[config.mk]
export PLATFORM = ihp-sg13g2
export DESIGN_NAME = mul_div_unit_flat
export DESIGN_NICKNAME = d
export VERILOG_FILES = /design/src/rtl/mdu_if.sv /design/src/rtl/mul_div_unit.sv /design/src/flat_wrapper.sv
export SDC_FILE = /design/constraint.sdc
export NUM_CORES = 1
export LEC_CHECK = 0
export BUFFER_PORTS_ARGS = -buffer_cell sg13g2_buf_2
export CAP_MARGIN = 20
export CORE_MARGIN = 20
export CORE_UTILIZATION = 60
export CTS_CLUSTER_SIZE = 5
export DETAILED_ROUTE_END_ITERATION = 10
export PLACE_DENSITY = 0.85
export SETUP_SLACK_MARGIN = 0.1
export SLEW_MARGIN = 20
export SYNTH_ARGS = -nofsm -noshare
export SYNTH_HDL_FRONTEND = slang
export SYNTH_SLANG_ARGS = --single-unit
[constraint.sdc]
create_clock -name clk -period 3.5 [get_ports clk]
set_input_delay 0.7 -clock clk [delete_from_list [all_inputs] [get_ports clk]]
set_output_delay 0.7 -clock clk [all_outputs]
set_load 0.01 [all_outputs]
[src/rtl/mdu_if.sv]
// mdu_if: start/busy/done handshake and HI/LO result bus of the multiply/divide unit.
interface mdu_if #(parameter int WIDTH = 32);
    logic             start;
    logic [2:0]       op;
    logic [WIDTH-1:0] a;
    logic [WIDTH-1:0] b;
    logic             flush;
    logic             busy;
    logic             done;
    logic             div_zero;
    logic [WIDTH-1:0] hi;
    logic [WIDTH-1:0] lo;

    modport master (output start, op, a, b, flush, input busy, done, div_zero, hi, lo);
    modport slave  (input start, op, a, b, flush, output busy, done, div_zero, hi, lo);
endinterface

[src/rtl/mul_div_unit.sv]
// mul_div_unit: iterative MULT/MULTU/DIV/DIVU engine owning HI/LO, also written by MTHI/MTLO.
// Define MDU_FAST_MUL_EN for single-cycle multiplies; divides stay radix-2 restoring.
module mul_div_unit #(
    parameter int WIDTH = 32
) (
    input  logic  clk,
    input  logic  rst_n,
    mdu_if.slave  bus
);
    localparam int CW = $clog2(WIDTH);

    typedef enum logic [1:0] {IDLE, RUN, DONE} state_t;

    state_t             state, state_nx;
    logic [2*WIDTH-1:0] acc, acc_nx, prod;
    logic [WIDTH-1:0]   opnd, a_raw, a_mag, b_mag, quo, rem, hi_res, lo_res;
    logic [WIDTH:0]     psum, sh;
    logic [CW-1:0]      cnt;
    logic               is_div, neg_q, neg_r, b_zero, a_neg, b_neg;
    logic               accept, long_op, last, ge;

    assign accept  = bus.start && !bus.flush && state != RUN;
    assign long_op = !bus.op[2];
    assign a_neg   = !bus.op[0] && bus.a[WIDTH-1];
    assign b_neg   = !bus.op[0] && bus.b[WIDTH-1];
    assign a_mag   = a_neg ? -bus.a : bus.a;
    assign b_mag   = b_neg ? -bus.b : bus.b;
`ifdef MDU_FAST_MUL_EN
    assign last    = cnt == CW'(WIDTH - 1) || !is_div;
`else
    assign last    = cnt == CW'(WIDTH - 1);
`endif

    // acc holds {partial product, multiplier} or {remainder, dividend/quotient}
    always_comb begin
        psum   = {1'b0, acc[2*WIDTH-1:WIDTH]} + {1'b0, acc[0] ? opnd : '0};
        sh     = {acc[2*WIDTH-1:WIDTH], acc[WIDTH-1]};
        ge     = sh >= {1'b0, opnd};
        acc_nx = is_div ? {ge ? WIDTH'(sh - {1'b0, opnd}) : sh[WIDTH-1:0], acc[WIDTH-2:0], ge}
                        : {psum, acc[WIDTH-1:1]};
`ifdef MDU_FAST_MUL_EN
        if (!is_div)
            acc_nx = {{WIDTH{1'b0}}, opnd} * {{WIDTH{1'b0}}, acc[WIDTH-1:0]};
`endif
        prod   = neg_q ? -acc_nx : acc_nx;
        quo    = neg_q ? -acc_nx[WIDTH-1:0] : acc_nx[WIDTH-1:0];
        rem    = neg_r ? -acc_nx[2*WIDTH-1:WIDTH] : acc_nx[2*WIDTH-1:WIDTH];
        hi_res = !is_div ? prod[2*WIDTH-1:WIDTH] : b_zero ? a_raw : rem;
        lo_res = !is_div ? prod[WIDTH-1:0] : b_zero ? '1 : quo;
    end

    always_ff @(posedge clk or negedge rst_n)
        if (!rst_n) state <= IDLE;
        else        state <= state_nx;

    always_comb begin
        state_nx = bus.flush     ? IDLE :
                   state == RUN  ? (last ? DONE : RUN) :
                   accept && long_op ? RUN : IDLE;
    end

    always_comb begin
        bus.busy = state == RUN;
        bus.done = state == DONE;
    end

    always_ff @(posedge clk or negedge rst_n) begin
        if (!rst_n) begin
            acc          <= '0;
            opnd         <= '0;
            a_raw        <= '0;
            cnt          <= '0;
            is_div       <= 1'b0;
            neg_q        <= 1'b0;
            neg_r        <= 1'b0;
            b_zero       <= 1'b0;
            bus.hi       <= '0;
            bus.lo       <= '0;
            bus.div_zero <= 1'b0;
        end else if (accept) begin
            if (long_op) begin
                is_div       <= bus.op[1];
                opnd         <= bus.op[1] ? b_mag : a_mag;
                acc          <= {{WIDTH{1'b0}}, bus.op[1] ? a_mag : b_mag};
                neg_q        <= a_neg ^ b_neg;
                neg_r        <= a_neg;
                b_zero       <= bus.b == '0;
                a_raw        <= bus.a;
                cnt          <= '0;
                bus.div_zero <= 1'b0;
            end
            if (bus.op == 3'b100) bus.hi <= bus.a;
            if (bus.op == 3'b101) bus.lo <= bus.a;
        end else if (state == RUN && !bus.flush) begin
            acc <= acc_nx;
            cnt <= cnt + 1'b1;
            if (last) begin
                bus.hi <= hi_res;
                bus.lo <= lo_res;
                if (is_div && b_zero) bus.div_zero <= 1'b1;
            end
        end
    end
endmodule

[src/flat_wrapper.sv]
// flat-port wrapper written by rule: the top's interface ports become plain ports
module mul_div_unit_flat 
#(
    parameter int WIDTH = 32
)
  (clk, rst_n, bus_start, bus_op, bus_a, bus_b, bus_flush, bus_busy, bus_done, bus_div_zero, bus_hi, bus_lo);
  mdu_if #(.WIDTH(WIDTH)) bus_i ();
  input  logic clk;
  input  logic rst_n;
  input wire logic [$bits(bus_i.start)-1:0] bus_start;
  input wire logic [$bits(bus_i.op)-1:0] bus_op;
  input wire logic [$bits(bus_i.a)-1:0] bus_a;
  input wire logic [$bits(bus_i.b)-1:0] bus_b;
  input wire logic [$bits(bus_i.flush)-1:0] bus_flush;
  output wire logic [$bits(bus_i.busy)-1:0] bus_busy;
  output wire logic [$bits(bus_i.done)-1:0] bus_done;
  output wire logic [$bits(bus_i.div_zero)-1:0] bus_div_zero;
  output wire logic [$bits(bus_i.hi)-1:0] bus_hi;
  output wire logic [$bits(bus_i.lo)-1:0] bus_lo;
  assign bus_i.start = bus_start;
  assign bus_i.op = bus_op;
  assign bus_i.a = bus_a;
  assign bus_i.b = bus_b;
  assign bus_i.flush = bus_flush;
  assign bus_busy = bus_i.busy;
  assign bus_done = bus_i.done;
  assign bus_div_zero = bus_i.div_zero;
  assign bus_hi = bus_i.hi;
  assign bus_lo = bus_i.lo;
  mul_div_unit #(.WIDTH(WIDTH)) u_core (.clk(clk), .rst_n(rst_n), .bus(bus_i));
endmodule
==> run metrics, run 1 <==
relative max-transition margin 77.6%; clock sink count 204; Pwr Total 0.0143 W; Pleak 1500 nW; CTS root buffer buf_8; Tot GR Track Use 16.2%; status complete, no violations; Worst Skew 0.0131 ns; Yosys reg bits 204; die area 82100 um2; GR Overflow Total 0; fmax 0.300 GHz; final setup margin 0.167 ns; worst path cell trace nor2b_1 > a221oi_1 > a22oi_1 > nand2_1 > nand4_1 > buf_1 > nand3_1 > o21ai_1 > buf_1 > a22oi_1 > nor4_1 > nand4_1 > buf_2 > or3_1 > or3_1 > nand2_1 > xor2_1 > a221oi_1 > a21oi_1 > a21oi_1; Area after DPL 36900 um2; Via density 7.55; Startpoint Class register; Cells after DPL 2997; largest net degree at the start of global routing 9; core area 59600 um2; Post-DP HPWL 84500 um; Arrival @ worst endpoint 3.53 ns; Wirelength per Cell 33.8 um; unrepaired setup endpoints after global routing true; post-route insts no fill 3100; Hold Crit Class register to register; chip height 287 um; GP Congestion 0.627; cell count after synthesis 2879; area added between synthesis and finish 9.26%; first-pass GRT wire length 155000 um; number of max-fanout violations in the final report 0; Multi-input gate area 22600 um2; num ports 138; launch point of the worst path u_core.opnd[12]; clock buffer depth 3; Worst EP required 3.69 ns; Port Buffers 137; Syn Std Cell Area 36500 um2; Tapcells 0; Min Hold Slack 0.287 ns; Starting Density 61.2%; number of hold buffers added after cts 0; post-synthesis sequential area ratio 27.4%; power density cells 359 nW/um2; dpl ws -0.0510 ns; drt drc 0; via count 23400; critical path type register to register; Synth Area per Inst 12.7 um2; CP peak stage delay 0.28 ns; Buf+Inv Stages, Crit Path 3; Post-Route WL 105000 um; CTS tree built; worst skew pair latency 0.32 ns; Tmin final 3.33 ns; FP Rows 64; Max-Cap Viols 0; final hold viol count 0; CP max-delay cell nor2b_1; FF+latch area 10000 um2; synth warn 1; worst vdd ir 9570 uV; H-tree Lvls 3; Final #Nets 3165; crit-path max FO 5; Worst-Margin Slew 0.563 ns; initial DRC count 2596; share of cells above drive strength 1 8.74%; number of global-route vias before repair 21200; Crit path max-delay family simple AND/OR/NAND/NOR gates; reg2reg start u_core.opnd[12]; Clock transition at path regs 0.02 ns; DIE WIDTH 287 um; final-report max-slew violation count 0; ys flop type dfrbpq_1; Yosys cell types 40; fill cell total of the finished layout 2894; antenna-violating nets left 0; initial antenna violation count 0; Mapped Nets 2950; Design Area, Final 39800 um2; final setup fails 0; ant diodes 0; Critical Path End Type register; HP Start u_core.bus.div_zero; Final Cycle Share 95.2%; first-pass detailed-route iteration total 7; CTS Buf Count 50
[path summary, 6_finish.rpt]
check,end,slack (ns),cells past startpoint
worst max register to register,u_core.bus.hi[15],0.17,20
worst max-delay path,u_core.bus.hi[15],0.17,20
max in group asynchronous,u_core.a_raw[7],1.96,4
min in group asynchronous,u_core.acc[24],0.64,1
worst min register to register,u_core.bus.div_zero,0.29,2
worst min-delay path,u_core.bus.div_zero,0.29,2
[tightest hold or removal path, stage by stage (launching register included)]
cell,delay [ns]
dfrbpq_1,0.17
a21oi_1,0.04
nor2_1,0.03
[synth_stat cells (29+ instances only)]
master	n	share of area, %
xor2_1	79	3.1
nand2b_1	80	2.0
nor2_1	189	3.8
nand4_1	43	1.3
a22oi_1	68	2.0
or2_1	31	0.77
o21ai_1	379	9.4
nor3_1	65	1.6
buf_2	65	1.6
a221oi_1	80	3.2
nand2_1	347	6.9
a21o_1	70	2.4
nand3_1	106	2.6
and2_1	54	1.3
nor4_1	29	0.87
dfrbpq_1	204	27
mux2_1	87	4.3
inv_1	100	1.5
xnor2_1	165	6.6
a21oi_1	179	4.5
buf_4	35	1.4
nor2b_1	31	0.77
buf_1	264	5.3
[sequential cells by signal, summed over array words and instances (netlist names), 2 cells and up]
name / count
u_core.bus.hi: 32
u_core.state: 2
u_core.opnd: 32
u_core.acc: 64
u_core.cnt: 5
u_core.bus.lo: 32
u_core.a_raw: 32
[layout make-up]
class                   instances  share of cell area, %
repair buffers                543                   10.8
clock inverters                 1                 0.0137
inverters                     108                   1.53
clock buffers                  57                   6.00
flip-flops and latches        204                   25.1
multi-input cells            2187                   56.6
[power by group]
group	switching [W]	internal, W
combinational	0.00418	0.00248
sequential	0.000502	0.00410
clock	0.000901	0.00216
[repair_timing]
item / 4_1_cts / 5_1_grt
endpoints found under the hold margin: 0 / 0
setup endpoints to repair: 8 / 37
pin swaps: 3 / 35
setup buffers: 4 / 41
resized for setup: 0 / 26
[layout by cell type, fill, tap and decap left out, types with 9 or more instances in the layout]
cell	netlist	layout
or2_1	31	31
nand3_1	106	106
nor2b_1	31	31
dfrbpq_1	204	203
nand3b_1	17	17
buf_8	15	11
or3_1	23	23
a22oi_1	68	68
nor3_1	65	64
nand2_1	347	346
and4_1	10	9
buf_1	264	378
mux2_1	87	87
nand2b_1	80	79
xnor2_1	165	165
nand4_1	43	43
and2_1	54	54
or4_1	16	16
a21oi_1	179	178
nor2_1	189	188
and3_1	14	14
xor2_1	79	79
inv_1	100	100
o21ai_1	379	379
buf_2	65	158
a21o_1	70	68
buf_16	1	48
nor4_2	9	15
a221oi_1	80	80
nor4_1	29	23
[routing by layer]
| metal | GRT usage [%] | wire [um] | up-vias |
|---|---|---|---|
| Metal1 | - | - | 10400 |
| Metal2 | 39.1 | 45000 | 10800 |
| Metal3 | 23.9 | 43200 | 2095 |
| Metal4 | 3.35 | 15300 | 97 |
| Metal5 | 0.223 | 1090 | - |
[metrics by stage]
step                      setup TNS (ns)  util [%]
final                                  0      66.9
after global routing                   0      66.9
after CTS                              0      66.1
after detailed placement          -0.140      62.0
after global placement                 0      62.0
after floorplan                        0         -
[logic make-up (layout without fill, tap and decap cells)]
logic type / Yosys count / after routing / share of synthesized area, %
mux: 87 / 87 / 4.33
xor+xnor: 244 / 244 / 9.71
flops: 204 / 204 / 27.4
compound gates: 778 / 778 / 21.6
buf+inv: 488 / 709 / 11.0
simple gates: 1078 / 1078 / 25.9
Power figures use the tool's default switching activity.
==> run 2: changes to the inputs <==
--- a/config.mk
+++ b/config.mk
@@ -5,13 +5,13 @@
 export SDC_FILE = /design/constraint.sdc
 export NUM_CORES = 1
 export LEC_CHECK = 0
-export BUFFER_PORTS_ARGS = -buffer_cell sg13g2_buf_2
 export CAP_MARGIN = 20
 export CORE_MARGIN = 20
 export CORE_UTILIZATION = 60
 export CTS_CLUSTER_SIZE = 5
 export DETAILED_ROUTE_END_ITERATION = 10
-export PLACE_DENSITY = 0.85
+export DONT_BUFFER_PORTS = 1
+export PLACE_DENSITY = 0.83
 export SETUP_SLACK_MARGIN = 0.1
 export SLEW_MARGIN = 20
 export SYNTH_ARGS = -nofsm -noshare
==> run 2 against run 1 <==
First-iteration DRC count down 3.8%. Clock skew decreased by 0.0035 ns. Non-clock buffer count decreased by 178. Sequential cell count unchanged. Global-route usage shrank 0.45 points. Sequential share of layout area is 1.0 points higher. Register-to-register slack hardly changed. Routed wire length decreased by 2.2%. Utilization down 2.5 points. Worst hold slack improved by 0.0037 ns. Cell count down 5.7%. Critical endpoint is now u_core.bus.hi[27]. Largest cell class unchanged.
==> run metrics, run 2 (synthesized netlist as in run 1, its figures left out) <==
Metal4 GRT Util 3.44% (was 3.35%); R2R cell count 27 (was 20); Max-Cap Viols 0 (unchanged); final setup fails 0 (unchanged); CTS Buf Count 50 (unchanged); Tmin final 3.32 ns (was 3.33 ns); Hold Path Depth 2 (unchanged); register share of total power 33.5% (was 32.1%); max FFs per register 64 (unchanged); clock sink count 204 (unchanged); Starting Density 61.2% (unchanged); core area 59600 um2 (unchanged); Tot GR Track Use 15.7% (was 16.2%); Hold Crit Class register to register (unchanged); area added between synthesis and finish 5.15% (was 9.26%); unrepaired setup endpoints after global routing true (unchanged); worst vdd ir 7860 uV (was 9570 uV); post-route setup TNS 0 ns (unchanged); Worst Hold End u_core.a_raw[0] (was u_core.bus.div_zero); critical path type register to register (unchanged); GP Congestion 0.579 (was 0.627); r2r setup slk 0.18 ns (was 0.17 ns); die area 82100 um2 (unchanged); Critical Path End Type register (unchanged); CTS root buffer buf_8 (unchanged); Final Cycle Share 94.8% (was 95.2%); status complete, no violations (unchanged); Pleak 1560 nW (was 1500 nW); Via density 7.70 (was 7.55); Worst EP required 3.68 ns (was 3.69 ns); Wirelength per Cell 35.0 um (was 33.8 um); Arrival @ worst endpoint 3.50 ns (was 3.53 ns); Clock transition at path regs 0.02 ns (about the same); GR Overflow Total 0 (unchanged); Worst R2R End u_core.bus.hi[27] (was u_core.bus.hi[15]); share of cells above drive strength 1 5.34% (was 8.74%); number of hold buffers added after cts 0 (unchanged); num ports 138 (unchanged); fmax 0.301 GHz (was 0.300 GHz); wl on Metal2 43800 um (was 45000 um); Cells after DPL 2798 (was 2997); largest net degree at the start of global routing 205 (was 9); initial antenna violation count 0 (unchanged); post-route insts no fill 2922 (was 3100); Startpoint Class register (unchanged); relative max-transition margin 69.4% (was 77.6%); worst skew pair latency 0.32 ns (about the same); Final #Nets 2987 (was 3165); Metal2 usage 37.6% (was 39.1%); initial DRC count 2498 (was 2596); final hold viol count 0 (unchanged); Metal3 usage 23.3% (was 23.9%); Net Sw Frac 38.6% (was 38.9%); Metal4 wire len 14800 um (was 15300 um); number of global-route vias before repair 20100 (was 21200); chip height 287 um (unchanged); number of max-fanout violations in the final report 0 (unchanged); combinational fraction of design power 44.6% (was 46.5%); reg2reg start u_core.opnd[14] (was u_core.opnd[12]); Top reg by flops u_core.acc (unchanged); drt drc 0 (unchanged); commonest non-fill, non-tap cell in the layout o21ai_1 (unchanged); GR peak layer Metal2 (unchanged); HP Start u_core.a_raw[0] (was u_core.bus.div_zero); Clk pwr share 21.9% (was 21.4%); Tapcells 0 (unchanged); first-pass GRT wire length 149000 um (was 155000 um); first-pass detailed-route iteration total 5 (was 7); Net Switching 0.00545 W (was 0.00558 W); commonest non-fill, non-tap cells in the layout 379 x o21ai_1, 345 x nand2_1, 328 x buf_1, 197 x dfrbpq_1, 187 x nor2_1 (was 379 x o21ai_1, 378 x buf_1, 346 x nand2_1, 203 x dfrbpq_1, 188 x nor2_1); Min Hold Slack 0.291 ns (was 0.287 ns); Worst-Margin Slew 0.769 ns (was 0.563 ns); DIE WIDTH 287 um (unchanged); power density cells 368 nW/um2 (was 359 nW/um2); final setup margin 0.181 ns (was 0.167 ns); final-report max-slew violation count 0 (unchanged); Post-Route WL 102000 um (was 105000 um); via count 22500 (was 23400); ant diodes 0 (unchanged); Post-DP HPWL 80300 um (was 84500 um); dpl ws 0.143 ns (was -0.0510 ns); clock buffer depth 3 (unchanged); Metal3 routed WL 42100 um (was 43200 um); crit-path max FO 8 (was 5); antenna-violating nets left 0 (unchanged); internal power 0.00865 W (was 0.00875 W); CTS tree built (unchanged); FP Rows 64 (unchanged); Worst Skew 0.00955 ns (was 0.0131 ns); Port Buffers 0 (was 137); H-tree Lvls 3 (unchanged)
-- run 2: power by group through the flow --
stage | Combinational, W | Sequential (W) | Clock (W)
2_1_floorplan | 0.00492 | 0.00432 | 0
3_3_place_gp | 0.00564 | 0.00471 | 0
3_5_place_dp | 0.00579 | 0.00473 | 0
4_1_cts | 0.00586 | 0.00472 | 0.00305
5_1_grt | 0.00676 | 0.00479 | 0.00315
6_report | 0.00629 | 0.00473 | 0.00308
-- run 2: through the flow --
stage | area (um2) | utilization (%) | total power (W)
2_1_floorplan | 36500 | - | 0.00924
3_3_place_gp | 35300 | 59.2 | 0.0104
3_5_place_dp | 35300 | 59.2 | 0.0105
4_1_cts | 37700 | 63.2 | 0.0136
5_1_grt | 38300 | 64.4 | 0.0147
6_report | 38300 | 64.4 | 0.0141
-- run 2: how the worst max path moves through the flow --
stage,from,slack [ns],to
6_report,u_core.opnd[14],0.18,u_core.bus.hi[27]
5_1_grt,u_core.opnd[14],0.01,u_core.bus.hi[27]
4_1_cts,u_core.acc[0],0.16,u_core.bus.hi[31]
3_5_place_dp,u_core.acc[0],0.14,u_core.bus.hi[28]
3_3_place_gp,u_core.opnd[0],0.23,u_core.bus.hi[31]
2_1_floorplan,bus_b[0],0.29,u_core.acc[31]
-- run 2: layout make-up --
class	instances	area, um2
clock inverters	1	5.44
multi-input cells	2187	22600
fillers	3029	21200
clock buffers	57	2390
inverters	108	608
flip-flops and latches	204	10000
repair buffers	365	2770
-- run 2: metal layers --
| metal | part of all wire (%) | vias to the layer above |
|---|---|---|
| Metal1 | - | 10100 |
| Metal2 | 43 | 10400 |
| Metal3 | 41 | 1951 |
| Metal4 | 14 | 109 |
| Metal5 | 1.5 | - |
-- run 2: what timing repair did --
item / 4_1_cts / 5_1_grt
endpoints found under the setup margin: 0 / 32
gates resized for setup: 0 / 44
endpoints found under the hold margin: 0 / 0
setup buffers: 0 / 66
-- run 2: critical path, stage by stage, from the launching register on --
cell      delay (ns)
dfrbpq_1        0.29
nand2b_1        0.19
nand3_1         0.11
a22oi_1         0.11
buf_2           0.13
buf_1           0.07
buf_1           0.07
buf_1           0.06
buf_1           0.07
buf_1           0.07
buf_1           0.06
buf_1           0.06
buf_1           0.07
buf_1           0.07
buf_1           0.07
a221oi_1        0.04
or3_1           0.19
mux2_1          0.15
and4_1          0.15
a21o_1          0.17
and2_1          0.14
nand3_1         0.13
nand3b_1        0.18
buf_1           0.12
o21ai_1         0.11
xor2_1          0.13
a22oi_1         0.07
a22oi_1         0.10
==> run 3: changes to the inputs <==
--- a/config.mk
+++ b/config.mk
@@ -7,11 +7,12 @@
 export LEC_CHECK = 0
 export CAP_MARGIN = 20
 export CORE_MARGIN = 20
-export CORE_UTILIZATION = 60
+export CORE_UTILIZATION = 35
 export CTS_CLUSTER_SIZE = 5
 export DETAILED_ROUTE_END_ITERATION = 10
 export DONT_BUFFER_PORTS = 1
-export PLACE_DENSITY = 0.83
+export PLACE_DENSITY = 0.55
+export RECOVER_POWER = 100
 export SETUP_SLACK_MARGIN = 0.1
 export SLEW_MARGIN = 20
 export SYNTH_ARGS = -nofsm -noshare
==> run 3 against run 2 <==
Combinational power up 2%. Highest routed layer unchanged. Clock skew about the same. Critical endpoint is now u_core.bus.hi[12]. Register-to-register slack worse by 0.03 ns. Fmax down 0.93%. Critical path type unchanged. Sequential power barely moved.
==> run metrics, run 3 (synthesized netlist as in run 1, its figures left out) <==
status complete, no violations (unchanged); relative max-transition margin 81.6% (was 69.4%); Tot GR Track Use 10.7% (was 15.7%); Top reg by flops u_core.acc (unchanged); drt drc 0 (unchanged); GR peak layer Metal2 (unchanged); share of cells above drive strength 1 5.41% (was 5.34%); Net Switching 0.00561 W (was 0.00545 W); core area 102000 um2 (was 59600 um2); Tapcells 0 (unchanged); unrepaired setup endpoints after global routing true (unchanged); dpl ws 0.116 ns (was 0.143 ns); first-pass detailed-route iteration total 5 (unchanged); largest net degree at the start of global routing 205 (unchanged); Starting Density 35.6% (was 61.2%); Via density 7.34 (was 7.70); Clock transition at path regs 0.02 ns (about the same); commonest non-fill, non-tap cell in the layout o21ai_1 (unchanged); Final #Nets 3003 (was 2987); Net Sw Frac 38.7% (was 38.6%); worst path cell trace buf_1 > a221oi_1 > a22oi_1 > nand2_1 > nand4_1 > and3_1 > a21oi_1 > buf_1 > buf_1 > nand2_1 > a221oi_1 > nor4_2 > buf_2 > buf_1 > and2_1 > nand2b_1 > nand2_1 > xnor2_1 > a221oi_1 > a21oi_1 > mux2_1; Pleak 4150 nW (was 1560 nW); Layout Utilization 37.8% (was 64.4%); Startpoint Class register (unchanged); ant diodes 0 (unchanged); DIE WIDTH 363 um (was 287 um); GR Overflow Total 0 (unchanged); final setup margin 0.150 ns (was 0.181 ns); area added between synthesis and finish 6.29% (was 5.15%); Crit path max-delay family compound AO/OA/AOI/OAI gates (was simple AND/OR/NAND/NOR gates); via count 21600 (was 22500); Final Cycle Share 95.7% (was 94.8%); Worst Skew 0.00967 ns (was 0.00955 ns); Critical Path End Type register (unchanged); worst skew pair latency 0.28 ns (was 0.32 ns); initial antenna violation count 0 (unchanged); die area 132000 um2 (was 82100 um2); Pwr Total 0.0145 W (was 0.0141 W); commonest non-fill, non-tap cells in the layout 379 x o21ai_1, 348 x nand2_1, 348 x buf_1, 191 x dfrbpq_1, 186 x nor2_1 (was 379 x o21ai_1, 345 x nand2_1, 328 x buf_1, 197 x dfrbpq_1, 187 x nor2_1); number of global-route vias before repair 20400 (was 20100); CP max-delay cell a221oi_1 (was dfrbpq_1); num ports 138 (unchanged); clock buffer depth 3 (unchanged); fmax 0.299 GHz (was 0.301 GHz); CTS Buf Count 50 (unchanged); final setup fails 0 (unchanged); register share of total power 32.5% (was 33.5%); number of hold buffers added after cts 0 (unchanged); final-report max-slew violation count 0 (unchanged); worst vdd ir 7380 uV (was 7860 uV); most used cell along the critical path buf_1 (unchanged); Metal3 usage 17.4% (was 23.3%); critical path type register to register (unchanged); final hold viol count 0 (unchanged); Wirelength per Cell 38.2 um (was 35.0 um); power density cells 374 nW/um2 (was 368 nW/um2); Worst-Margin Slew 0.460 ns (was 0.769 ns); Post-DP HPWL 92100 um (was 80300 um); Arrival @ worst endpoint 3.51 ns (was 3.50 ns); Metal2 usage 25.5% (was 37.6%); Clk pwr share 23.1% (was 21.9%); Worst EP required 3.66 ns (was 3.68 ns); antenna-violating nets left 0 (unchanged); Hold Crit Class register to register (unchanged); Post-Route WL 112000 um (was 102000 um); initial DRC count 1604 (was 2498); chip height 363 um (was 287 um); Port Buffers 0 (unchanged); max FFs per register 64 (unchanged); CTS root buffer buf_16 (was buf_8); Area after DPL 35600 um2 (was 35300 um2); internal power 0.00888 W (was 0.00865 W); FP Rows 84 (was 64); CP peak stage delay 0.31 ns (was 0.29 ns); GP Congestion 0.534 (was 0.579); clock sink count 204 (unchanged); combinational fraction of design power 44.4% (was 44.6%); Design Area, Final 38800 um2 (was 38300 um2); CTS tree built (unchanged); Tmin final 3.35 ns (was 3.32 ns); Metal4 GRT Util 0.958% (was 3.44%); crit-path max FO 7 (was 8); H-tree Lvls 3 (unchanged); number of max-fanout violations in the final report 0 (unchanged); fill cell total of the finished layout 6696 (was 3029); Buf+Inv Stages, Crit Path 5 (was 12); Max-Cap Viols 0 (unchanged); first-pass GRT wire length 160000 um (was 149000 um)
[run 3: changes by cell type in the layout (fill, tap and decap cells not counted), sizes merged]
cell,before,now
buf,422,438
[run 3: power groups by stage]
| stage | registers (W) | logic, W | clock network (W) |
|---|---|---|---|
| floorplan | 0.00432 | 0.00492 | 0 |
| global placement | 0.00472 | 0.00606 | 0 |
| detailed placement | 0.00473 | 0.00611 | 0 |
| CTS | 0.00471 | 0.00616 | 0.00333 |
| global route | 0.00480 | 0.00700 | 0.00344 |
| finish | 0.00472 | 0.00643 | 0.00334 |
[run 3: final timing paths]
kind	cells after the start	startpoint	end	slack, ns
setup / recovery	21	u_core.opnd[14]	u_core.bus.hi[12]	0.15
hold / removal	2	u_core.a_raw[25]	u_core.a_raw[25]	0.28
setup reg to reg	21	u_core.opnd[14]	u_core.bus.hi[12]	0.15
hold reg to reg	2	u_core.a_raw[25]	u_core.a_raw[25]	0.28
max in group asynchronous	0	rst_n	u_core.acc[59]	2.74
min in group asynchronous	0	rst_n	u_core.bus.lo[23]	0.54
[run 3: repair_timing]
item                       4_1_cts  5_1_grt
gates resized for setup          0       63
setup endpoints to repair        0       26
setup buffers                    0       43
[run 3: routing by layer]
metal	part of all wire [%]	vias to the layer above	wire, um
Metal5	0.076	-	85
Metal4	8.1	18	9040
Metal3	45	1070	50400
Metal2	47	10400	52700
Metal1	-	10100	-
[run 3: cell type report]
cell class,count,area (um2),area share (%)
Inverter,108,606,1.56
Multi-Input combinational cell,2187,22600,58.3
Clock inverter,1,5.44,0.0140
Clock buffer,57,2590,6.67
Timing Repair Buffer,381,2960,7.65
Sequential cell,204,10000,25.8
[run 3: stage by stage]
stage	hold slack [ns]	setup TNS, ns	instances
2_1_floorplan	0.260	0	2879
3_3_place_gp	0.274	0	2837
3_5_place_dp	0.277	0	2837
4_1_cts	0.283	0	2895
5_1_grt	0.301	-0.0172	2938
6_report	0.282	0	2938
[run 3: worst min-delay path, delay by kind of cell (launching register included)]
kind,cells,cell delay [ns]
and+or+nand+nor,1,0.04
DFF,1,0.17
AOI/OAI and AO/OA,1,0.04
